`src/rtl/mem_arb_pkg.sv`:
```
// Shared types and defaults for the IF/ME unified-memory port arbiter.
package mem_arb_pkg;

    localparam int AW_DEFAULT = 32;
    localparam int DW_DEFAULT = 32;
    localparam int PERF_W     = 32;

    typedef enum logic [1:0] {
        IDLE = 2'd0,
        BUSY = 2'd1,
        DONE = 2'd2
    } arb_state_t;

    typedef enum logic [1:0] {
        NONE = 2'd0,
        IF   = 2'd1,
        ME   = 2'd2
    } arb_owner_t;

    function automatic logic [PERF_W-1:0] sat_inc(input logic [PERF_W-1:0] v);
        return (&v) ? v : v + 1'b1;
    endfunction

endpackage

```
`src/rtl/arb_perf_counters.sv`:
```
// Saturating event counters for grants and IF-loses-to-ME conflicts.
module arb_perf_counters
    import mem_arb_pkg::*;
(
    input  logic              CLK,
    input  logic              RST,
    input  logic              if_inc,
    input  logic              me_inc,
    input  logic              conflict_inc,
    output logic [PERF_W-1:0] if_cnt,
    output logic [PERF_W-1:0] me_cnt,
    output logic [PERF_W-1:0] conflict_cnt
);

    always_ff @(posedge CLK) begin
        if (RST) begin
            if_cnt       <= '0;
            me_cnt       <= '0;
            conflict_cnt <= '0;
        end else begin
            if (if_inc)       if_cnt       <= sat_inc(if_cnt);
            if (me_inc)       me_cnt       <= sat_inc(me_cnt);
            if (conflict_inc) conflict_cnt <= sat_inc(conflict_cnt);
        end
    end

endmodule

```
`src/rtl/mem_port_arbiter.sv`:
```
// Arbitrates the single-ported memory between fetch (IF) and data (ME), ME first.
// Define MEM_ARB_PERF_EN to add saturating grant/conflict counters.
module mem_port_arbiter
    import mem_arb_pkg::*;
#(
    parameter int AW = AW_DEFAULT,
    parameter int DW = DW_DEFAULT
) (
    input  logic          CLK,
    input  logic          RST,
    input  logic          if_req,
    input  logic [AW-1:0] if_addr,
    output logic          if_gnt,
    output logic          if_rvalid,
    output logic [DW-1:0] if_rdata,
    output logic          if_stall,
    input  logic          me_req,
    input  logic          me_we,
    input  logic [AW-1:0] me_addr,
    input  logic [DW-1:0] me_wdata,
    output logic          me_gnt,
    output logic          me_rvalid,
    output logic [DW-1:0] me_rdata,
    output logic          me_stall,
    output logic          mem_en,
    output logic          mem_we,
    output logic [AW-1:0] mem_addr,
    output logic [DW-1:0] mem_wdata,
    input  logic [DW-1:0] mem_rdata,
    input  logic          mem_ack
`ifdef MEM_ARB_PERF_EN
    ,
    output logic [PERF_W-1:0] perf_if_cnt,
    output logic [PERF_W-1:0] perf_me_cnt,
    output logic [PERF_W-1:0] perf_conflict_cnt
`endif
);

    arb_state_t state;
    arb_owner_t owner;
    logic       arb_cycle;
    logic       if_eligible;
    logic       me_eligible;

    // In DONE the owner's req still belongs to the finished access, so it is masked.
    // NOTE: every signal is assigned on every path of this block, so no latch is inferred.
    always_comb begin
        arb_cycle   = (state == IDLE) || (state == DONE);
        me_eligible = me_req && !((state == DONE) && (owner == ME));
        if_eligible = if_req && !((state == DONE) && (owner == IF));
        me_gnt      = arb_cycle && me_eligible && !RST;
        if_gnt      = arb_cycle && if_eligible && !me_eligible && !RST;
    end

    assign if_stall = if_req & ~if_rvalid;
    assign me_stall = me_req & ~me_rvalid;

    // NOTE: non-blocking assignments keep every register sampling pre-edge values.
    always_ff @(posedge CLK) begin
        if (RST) begin
            state     <= IDLE;
            owner     <= NONE;
            mem_en    <= 1'b0;
            mem_we    <= 1'b0;
            mem_addr  <= '0;
            mem_wdata <= '0;
            if_rvalid <= 1'b0;
            if_rdata  <= '0;
            me_rvalid <= 1'b0;
            me_rdata  <= '0;
        end else begin
            if_rvalid <= 1'b0;
            me_rvalid <= 1'b0;
            case (state)
                BUSY: begin
                    if (mem_ack) begin
                        state  <= DONE;
                        mem_en <= 1'b0;
                        mem_we <= 1'b0;
                        if (owner == ME) begin
                            me_rvalid <= 1'b1;
                            me_rdata  <= mem_we ? '0 : mem_rdata;
                        end else begin
                            if_rvalid <= 1'b1;
                            if_rdata  <= mem_rdata;
                        end
                    end
                end
                default: begin
                    if (me_gnt) begin
                        state     <= BUSY;
                        owner     <= ME;
                        mem_en    <= 1'b1;
                        mem_we    <= me_we;
                        mem_addr  <= me_addr;
                        mem_wdata <= me_we ? me_wdata : '0;
                    end else if (if_gnt) begin
                        state     <= BUSY;
                        owner     <= IF;
                        mem_en    <= 1'b1;
                        mem_we    <= 1'b0;
                        mem_addr  <= if_addr;
                        mem_wdata <= '0;
                    end else begin
                        state <= IDLE;
                        owner <= NONE;
                    end
                end
            endcase
        end
    end

`ifdef MEM_ARB_PERF_EN
    logic conflict;
    assign conflict = arb_cycle && if_eligible && me_eligible && !RST;

    arb_perf_counters u_perf (
        .CLK          (CLK),
        .RST          (RST),
        .if_inc       (if_gnt),
        .me_inc       (me_gnt),
        .conflict_inc (conflict),
        .if_cnt       (perf_if_cnt),
        .me_cnt       (perf_me_cnt),
        .conflict_cnt (perf_conflict_cnt)
    );
`endif

endmodule

```
`config.mk`:
```
export PLATFORM = asap7
export DESIGN_NAME = mem_port_arbiter
export DESIGN_NICKNAME = d
export VERILOG_FILES = /design/src/rtl/mem_arb_pkg.sv /design/src/rtl/arb_perf_counters.sv /design/src/rtl/mem_port_arbiter.sv
export SDC_FILE = /design/constraint.sdc
export NUM_CORES = 1
export LEC_CHECK = 0
export ABC_AREA = 0
export BUFFER_PORTS_ARGS = -buffer_cell BUFx2_ASAP7_75t_R
export CAP_MARGIN = 10
export CORE_MARGIN = 2.5
export CORE_UTILIZATION = 51
export CORNER = BC
export CTS_BUF_LIST = BUFx8_ASAP7_75t_R
export DETAILED_ROUTE_END_ITERATION = 6
export PLACE_DENSITY_LB_ADDON = 0.08
export SYNTH_ARGS = -nofsm -noshare
export SYNTH_HDL_FRONTEND = slang
export SYNTH_SLANG_ARGS = --single-unit
```
`constraint.sdc`:
```
# times in ps, capacitances in fF
create_clock -name CLK -period 270 [get_ports CLK]
set_clock_uncertainty 10 [all_clocks]
set_input_delay 81 -clock CLK [delete_from_list [all_inputs] [get_ports CLK]]
set_output_delay 81 -clock CLK [all_outputs]
set_load 2 [all_outputs]
```
# == After elaboration in Yosys (flattened, before gate mapping) ==
# Cells that the tools add are included.
# classes
bitwise_logic,7
muxes,20
n_reduce_logical,22
eq_ne,5
# ops
op,n
2-to-1 mux 32 bit,6
2-to-1 mux 1 bit,11
logical AND 1 bit,9
2-to-1 mux 2 bit,3
AND reduction 3 bit,2
inverter 1 bit,5
== test 2 x 1 -> 1 bit (second input constant),2
== test 2 bit (second input constant),2
logical NOT 1 bit,4
AND reduction 2 bit,2
nonzero test 3 bit,1
OR reduction 3 bit,1
bitwise AND 1 bit,2
logical NOT 2 bit,1
inequality test 2 bit (second input constant),1
nonzero test 2 bit,1
logical OR 1 bit,1
# word_totals
reg_bits,136
out_inout_bits,136
wordCells,64

# == Depth between registers and ports, before layout ==
# Gate-level depths: netlist (run 1).
# depth
depth_word,10
mapped_depth,8
depth_no_buf,6

# == Worst setup path before layout (run 1) ==
# Ideal clock, no wire load.
# synth_timing
path_kind,input -> output
start,input port RST
end,output port if_gnt
path_stages,5
arrival_ps,179.2
path_slack_ps,-0.2
cell_sequence,BUFx6f -> OR3x1 -> AO221x2 -> BUFx6f -> INVx1
# synth_between
elab_chain_len,2
# synth_rtl
item,line,text
from (decl),mem_port_arbiter.sv:10,"input logic RST,"
logical NOT 1 bit,mem_port_arbiter.sv:52,if_gnt = arb_cycle && if_eligible && !me_eligible && !RST;
logical AND 1 bit,mem_port_arbiter.sv:52,
to (decl),mem_port_arbiter.sv:13,"output logic if_gnt,"
# Every way passes these cells.

# == Final worst setup path (run 1) ==
# layout_timing
start,register owner[0]
end,output port if_gnt
# layout_between
elab_chain_len,7
word_cells_on_any_way,12
# layout_rtl
item,line,text
from (decl),mem_port_arbiter.sv:40,arb_owner_t owner;
from (signal assigned),mem_port_arbiter.sv:62,owner <= NONE;
from (signal assigned),mem_port_arbiter.sv:92,owner <= ME;
from (signal assigned),mem_port_arbiter.sv:99,owner <= IF;
== test 2 x 1 -> 1 bit or == test 2 bit (tied branches),"mem_port_arbiter.sv:50, mem_port_arbiter.sv:49",
logical AND 1 bit (on tied branches),"mem_port_arbiter.sv:50, mem_port_arbiter.sv:49",
logical NOT 1 bit (on tied branches),"mem_port_arbiter.sv:50, mem_port_arbiter.sv:49",
logical AND 1 bit (on tied branches),"mem_port_arbiter.sv:50, mem_port_arbiter.sv:49",
logical AND 1 bit or logical NOT 1 bit (tied branches),mem_port_arbiter.sv:52,
logical AND 1 bit (*) (2 in a row),mem_port_arbiter.sv:52,
# Mark *: on every way between the ends. The rest lies on a longest branch, timed or not.

==> results of run 1 <==
[where the power goes]
group	internal [mW]	switching [mW]	total, mW
clock network	0.339	0.304	0.643
logic	0.145	0.139	0.283
registers	0.816	0.0162	0.832
total	1.30	0.459	1.76
[worst max-delay path, delay by kind of cell, from the launching register on]
kind / cells / cell delay (ps)
flip-flops: 1 / 45
AO/OA/AOI/OAI: 1 / 28
AND/OR/NAND/NOR: 1 / 29
buffers and inverters: 3 / 29
[synth_stat cells, drive strengths merged, types with 7 or more instances]
library cell and n:
AND2 7, AND3 18, AND4 32, AO221 33, AO32 49, BUF 55, DFFHQN 136, INV 140
NAND2 34, NOR2 18, OA21 16, OA211 64
[worst paths after layout]
path	to	slack, ps	depth (start not counted)
worst min-delay path	me_rdata[28]$_SDFFE_PP0P_	34	2
worst max-delay path	if_gnt	-0.5	5
worst min register to register	me_rdata[28]$_SDFFE_PP0P_	34	2
worst max register to register	mem_addr[6]$_SDFFE_PP0P_	42	8
[metal layers]
metal  vias to the layer above  GRT usage  share of wire
M1                        2661          -              -
M6                           0          0              0
M2                        3509      0.167           0.32
M4                         201     0.0809           0.17
M3                         593      0.152           0.39
M5                           2     0.0651           0.11
M7                           -          0              0
[layout by cell type, fill, tap and decap left out]
cell and count:
BUFx2 267, INVx1 135, DFFHQNx1 133, OA211x2 64, AO32x1 49, NAND2x1 34
AND4x1 32, AO221x1 32, BUFx8 19, BUFx3 19, NOR2x1 18, AND3x1 17
OA21x2 16, INVx2 8, BUFx6f 8, OR3x1 4, AND2x2 4, INVx4 3
AND2x4 3, INVx5 3, DFFHQNx2 3, INVx3 2, OR4x1 2, AOI21x1 2
NAND3x2 1, AO221x2 1, AND3x4 1, OAI21x1 1, OR2x2 1, NOR3x1 1
AO21x1 1, INVx6 1
[kinds of logic (layout without fill, tap and decap cells)]
logic type / Yosys count / count (layout) / synth area share
AO/OA/AOI/OAI: 166 / 166 / 0.245
buffers and inverters: 195 / 465 / 0.132
AND/OR/NAND/NOR: 118 / 118 / 0.139
flip-flops: 136 / 136 / 0.484
[flip-flops by register name (all words and copies together) (netlist names)]
signal     cells
me_rdata      32
state          2
mem_we         1
mem_en         1
owner          2
me_rvalid      1
if_rvalid      1
mem_addr      32
if_rdata      32
mem_wdata     32
[area by class of cell]
cell class / instances / area [µm²] / share of cell area
Inverter: 140 / 6.27 / 0.0588
Timing Repair Buffer: 294 / 22.3 / 0.209
Clock buffer: 19 / 3.32 / 0.0312
Clock inverter: 12 / 0.933 / 0.00875
Multi-Input combinational cell: 284 / 31.5 / 0.295
Sequential cell: 136 / 39.7 / 0.372
Tap cell: 92 / 2.68 / 0.0252
[metrics by stage]
| step | utilization | instances | cell area [µm²] |
|---|---|---|---|
| 6_report | 0.680 | 977 | 107 |
| 5_1_grt | 0.680 | 977 | 107 |
| 4_1_cts | 0.676 | 971 | 106 |
| 3_5_place_dp | 0.645 | 935 | 101 |
| 3_3_place_gp | 0.645 | 935 | 101 |
| 2_1_floorplan | - | 615 | 82.0 |
[timing repair]
action,in CTS,in global routing
resized for setup,5,3
pin swaps,2,4
setup buffers,5,6
setup endpoints to repair,2,2
==> impl_metrics.toml, run 1 <==
[synth]
avgSynthCellArea_um2 = 0.133
synth_area_leaders = "DFFHQNx1, OA211x2, INVx1"
yosys_warnings = 1
synth_top_area_share = 0.484
mappedNetlistArea_um2 = 82.0
synthArstFlopShare = 0
synthesis.nets = 749
synth-seq-area-share = 0.484
yosysTopAreaCell = "DFFHQNx1"
syn_inst = 615
yosysUniqueCellTypes = 28
synth_flop_cell = "DFFHQNx1"
ys_ff_latch = 136

[pwr]
power_leakage_nw = 66.0
power_mw = 1.76
ir_worst_vdd_mv = 5.28
power_density_nw_per_um2 = 16500

[worst_setup_path]
crit_start = "owner[0]$_SDFFE_PP0N_"
cp-start-kind = "register"
crit_path_top_delay_cell = "DFFHQNx2"
crit_path_cell_trace = "INVx3, OR4x1, AO221x2, INVx2, BUFx6f"
crit_fanout = 4
worstPathArrival_ps = 180
critPathKind = "register to primary output"
slowest_delay_ps = 45
crit_path_end_kind = "primary output"
crit_required_ps = 179
timing.rr.start = "owner[0]$_SDFFE_PP0N_"

[placement]
place.port_buffers = 269
place.gp.congestion = 0.572
pre_cts_ws_ps = 1.12
hpwl_um = 1850

[timing]
hold_viol = 0
fin_crit_sh = 1.00
max_slew_margin = 0.453
final.setup.worst_slack_ps = -0.540
post-route-min-period_ps = 271
rsz0062_at_grt = "yes"
worstMarginPinSlew_ps = 175
setup_violations = 1
fin_tns_setup_ps = -0.540
whs_ps = 33.5
slew_violations = 0
max_freq_mhz = 3700

[floorplan]
die_x_um = 17.7
core_area_um2 = 157
die_h_um = 17.7
rows = 46
start_util = 0.522
io_pins = 270
dieArea_um2 = 312

[clock_network]
clkSinkCount = 136
clk_latency_ps = 48
root_buffer = "BUFx8"
cts-htree-levels = 4
cts_made_buffers = 17
cts.path.max_buffers = 2
cts_tree = "done"
clk_pin_slew_ps = 12
cts_hold_buf = 0

[grt]
overflow = 0
grt_pass1_wl_um = 3670
grt_max_degree = 115
track_usage = 0.0925
grt_pass1_vias = 6463

[run]
maxCapViolCount = 0

[detailed_routing]
drc_errors = 0
num_vias = 6966
drtAntennaViolNets = 0
vias_per_cell = 7.13
firstDrtPassIters = 5
wl_m3_um = 971
wl_per_cell_um = 2.53
drtIter0Drc = 332
drt-m2-wl_um = 796
wl_m4_um = 430
wl_um = 2470

[final_layout]
area_growth_pct = 30.2
num-nets-final = 1007
drive_above_1_share = 0.479
antennaDiodeCount = 0
num-fill-cells = 852

[outcome]
violations = "setup timing"
outcome = "finished, violations left"

[hold_path]
hold_path.class = "register to register"
worstHoldStart = "me_rdata[28]$_SDFFE_PP0P_"
(Power assumes the default switching activity.)
==> inputs of run 2 (changes only) <==
--- a/config.mk
+++ b/config.mk
@@ -5,15 +5,17 @@
 export SDC_FILE = /design/constraint.sdc
 export NUM_CORES = 1
 export LEC_CHECK = 0
-export ABC_AREA = 0
+export ABC_AREA = 1
 export BUFFER_PORTS_ARGS = -buffer_cell BUFx2_ASAP7_75t_R
 export CAP_MARGIN = 10
 export CORE_MARGIN = 2.5
-export CORE_UTILIZATION = 51
+export CORE_UTILIZATION = 52
 export CORNER = BC
 export CTS_BUF_LIST = BUFx8_ASAP7_75t_R
 export DETAILED_ROUTE_END_ITERATION = 6
 export PLACE_DENSITY_LB_ADDON = 0.08
 export SYNTH_ARGS = -nofsm -noshare
 export SYNTH_HDL_FRONTEND = slang
+export SYNTH_HIERARCHICAL = 1
+export SYNTH_MINIMUM_KEEP_SIZE = 0
 export SYNTH_SLANG_ARGS = --single-unit
==> impl_metrics.toml, run 2 <==
[outcome]
outcome = "completed"

[final_layout]
fin_cells = 1146
final_cell_mix = "BUFx2, INVx1, DFFHQNx1"
area_growth_pct = 27.0
num-fill-cells = 1004
num-nets-final = 1172
layout_commonest_cell = "BUFx2"
utilization = 0.683
antennaDiodeCount = 0
drive_above_1_share = 0.396

[detailed_routing]
wl_per_cell_um = 2.15
drc_errors = 0
vias_per_cell = 6.28
drtAntennaViolNets = 0
wl_um = 2460
firstDrtPassIters = 4
drtIter0Drc = 219
num_vias = 7201

[worst_setup_path]
worstPathArrival_ps = 169
crit_required_ps = 179
crit_top_cell = "NAND2x1"
crit_path_end_kind = "primary output"
critPathKind = "register to primary output"
cp-start-kind = "register"
crit_path_top_delay_cell = "DFFHQNx1"
slowest_delay_ps = 43
crit_path_cell_trace = "INVx2, NOR2x1, NAND2x1, NAND2x1, NOR2x2, BUFx2"
crit_fanout = 3

[clock_network]
cts_tree = "done"
root_buffer = "BUFx8"
cts.path.max_buffers = 2
cts_made_buffers = 17
cts_hold_buf = 0
cts-htree-levels = 4
clkSinkCount = 136
clk_pin_slew_ps = 12
clk_latency_ps = 47

[floorplan]
die_h_um = 18.3
die_x_um = 18.3
rows = 48
core_area_um2 = 172
dieArea_um2 = 337
io_pins = 270
start_util = 0.538

[synth]
synth_adder_area_share = 0
mappedNetlistArea_um2 = 92.6
synth-seq-area-share = 0.428
ys_ff_latch = 136
synth_comb_area_leader = "compound AO/OA/AOI/OAI gates"
synth_compound_area_frac = 0.266
synthesis.nets = 916
yosysTopAreaCell = "DFFHQNx1"
synthArstFlopShare = 0
avgSynthCellArea_um2 = 0.118
yosysUniqueCellTypes = 18
synth_area_leaders = "DFFHQNx1, NOR2x1, INVx1"
synth-xor-area-share = 0
synth_top_area_share = 0.428
synthMostInstantiatedCell = "INVx1"
syn_inst = 782
synth_flop_cell = "DFFHQNx1"
yosys.area_share.simple = 0.175
synth_common_cells = "INVx1, DFFHQNx1, NOR2x1"
yosys_warnings = 32

[pwr]
power_leakage_nw = 73.6
comb_power_share = 0.181
power_mw = 1.84
intPower_mw = 1.34
p_sw_mw = 0.508
swShare = 0.275
pwr-share-seq = 0.451
p_clk_frac = 0.368
ir_worst_vdd_mv = 4.69
power_density_nw_per_um2 = 15700

[timing]
max_freq_mhz = 3840
fin_tns_setup_ps = 0
rsz0062_at_grt = "no"
final.setup.worst_slack_ps = 9.71
max_slew_margin = 0.596
hold_viol = 0
fin_crit_sh = 0.964
post-route-min-period_ps = 260
slew_violations = 0
worstMarginPinSlew_ps = 129
setup_violations = 0

[placement]
hpwl_um = 1910
place.port_buffers = 269
place.gp.congestion = 0.558
pre_cts_ws_ps = 1.34
dp_cells = 1113

[grt]
grt_max_degree = 85
overflow = 0
grt_pass1_vias = 6809
track_usage = 0.0866
grt_pass1_wl_um = 3710

[hold_path]
hold_path.class = "register to register"

[run]
maxCapViolCount = 0
run 2: power groups by stage:
stage | clock (mW) | sequential, mW | combinational [mW]
2_1_floorplan | 0 | 0.853 | 0.231
3_3_place_gp | 0 | 0.854 | 0.335
3_5_place_dp | 0 | 0.854 | 0.336
4_1_cts | 0.685 | 0.832 | 0.338
5_1_grt | 0.709 | 0.833 | 0.352
6_report | 0.678 | 0.831 | 0.335
run 2: layout make-up:
class / count / area, µm² / area share
tap: 96 / 2.80 / 0.0238
multi-input combinational: 414 / 40.9 / 0.348
sequential: 136 / 39.7 / 0.337
clock buffer: 21 / 3.67 / 0.0312
inverter: 177 / 7.77 / 0.0661
clock inverter: 10 / 0.846 / 0.00719
timing repair buffer: 292 / 22.0 / 0.187
run 2: kinds of logic (layout without fill, tap and decap cells):
family	count (synthesis)	after routing
simple gates	183	183
flops	136	136
buf+inv	232	500
compound gates	231	231
run 2: worst paths after layout:
kind	from	endpoint	slack, ps	cells past startpoint
max	state[0]$_SDFFE_PP0P_	if_gnt	10	6
min	mem_wdata[0]$_SDFFE_PP0P_	mem_wdata[0]$_SDFFE_PP0P_	34	3
max reg2reg	state[0]$_SDFFE_PP0P_	mem_en$_SDFFE_PP0P_	47	11
min reg2reg	mem_wdata[0]$_SDFFE_PP0P_	mem_wdata[0]$_SDFFE_PP0P_	34	3
run 2: per-stage QoR:
| step | area [µm²] | hold WS (ps) |
|---|---|---|
| floorplan | 92.6 | 34.1 |
| global placement | 113 | 33.7 |
| detailed placement | 113 | 34.1 |
| finish | 118 | 34.2 |
| CTS | 118 | 34.5 |
| global route | 118 | 34.4 |
run 2: critical path: cells and delay by family (launching register included):
family                 cells  cell delay [ps]
and+or+nand+nor            4               50
buffers and inverters      2               28
DFF                        1               43
run 2: metal layers:
metal,up-vias,wire [µm],global-route usage
M1,2954,-,-
M3,438,973,0.142
M5,0,244,0.0561
M7,-,0,0
M6,0,0,0
M2,3639,895,0.173
M4,170,347,0.0622
run 2: what timing repair did:
| action | in CTS | in global routing |
|---|---|---|
| pin swaps | 1 | 0 |
| setup buffers | 1 | 1 |
| resized for setup | 1 | 1 |
| setup endpoints to repair | 2 | 1 |
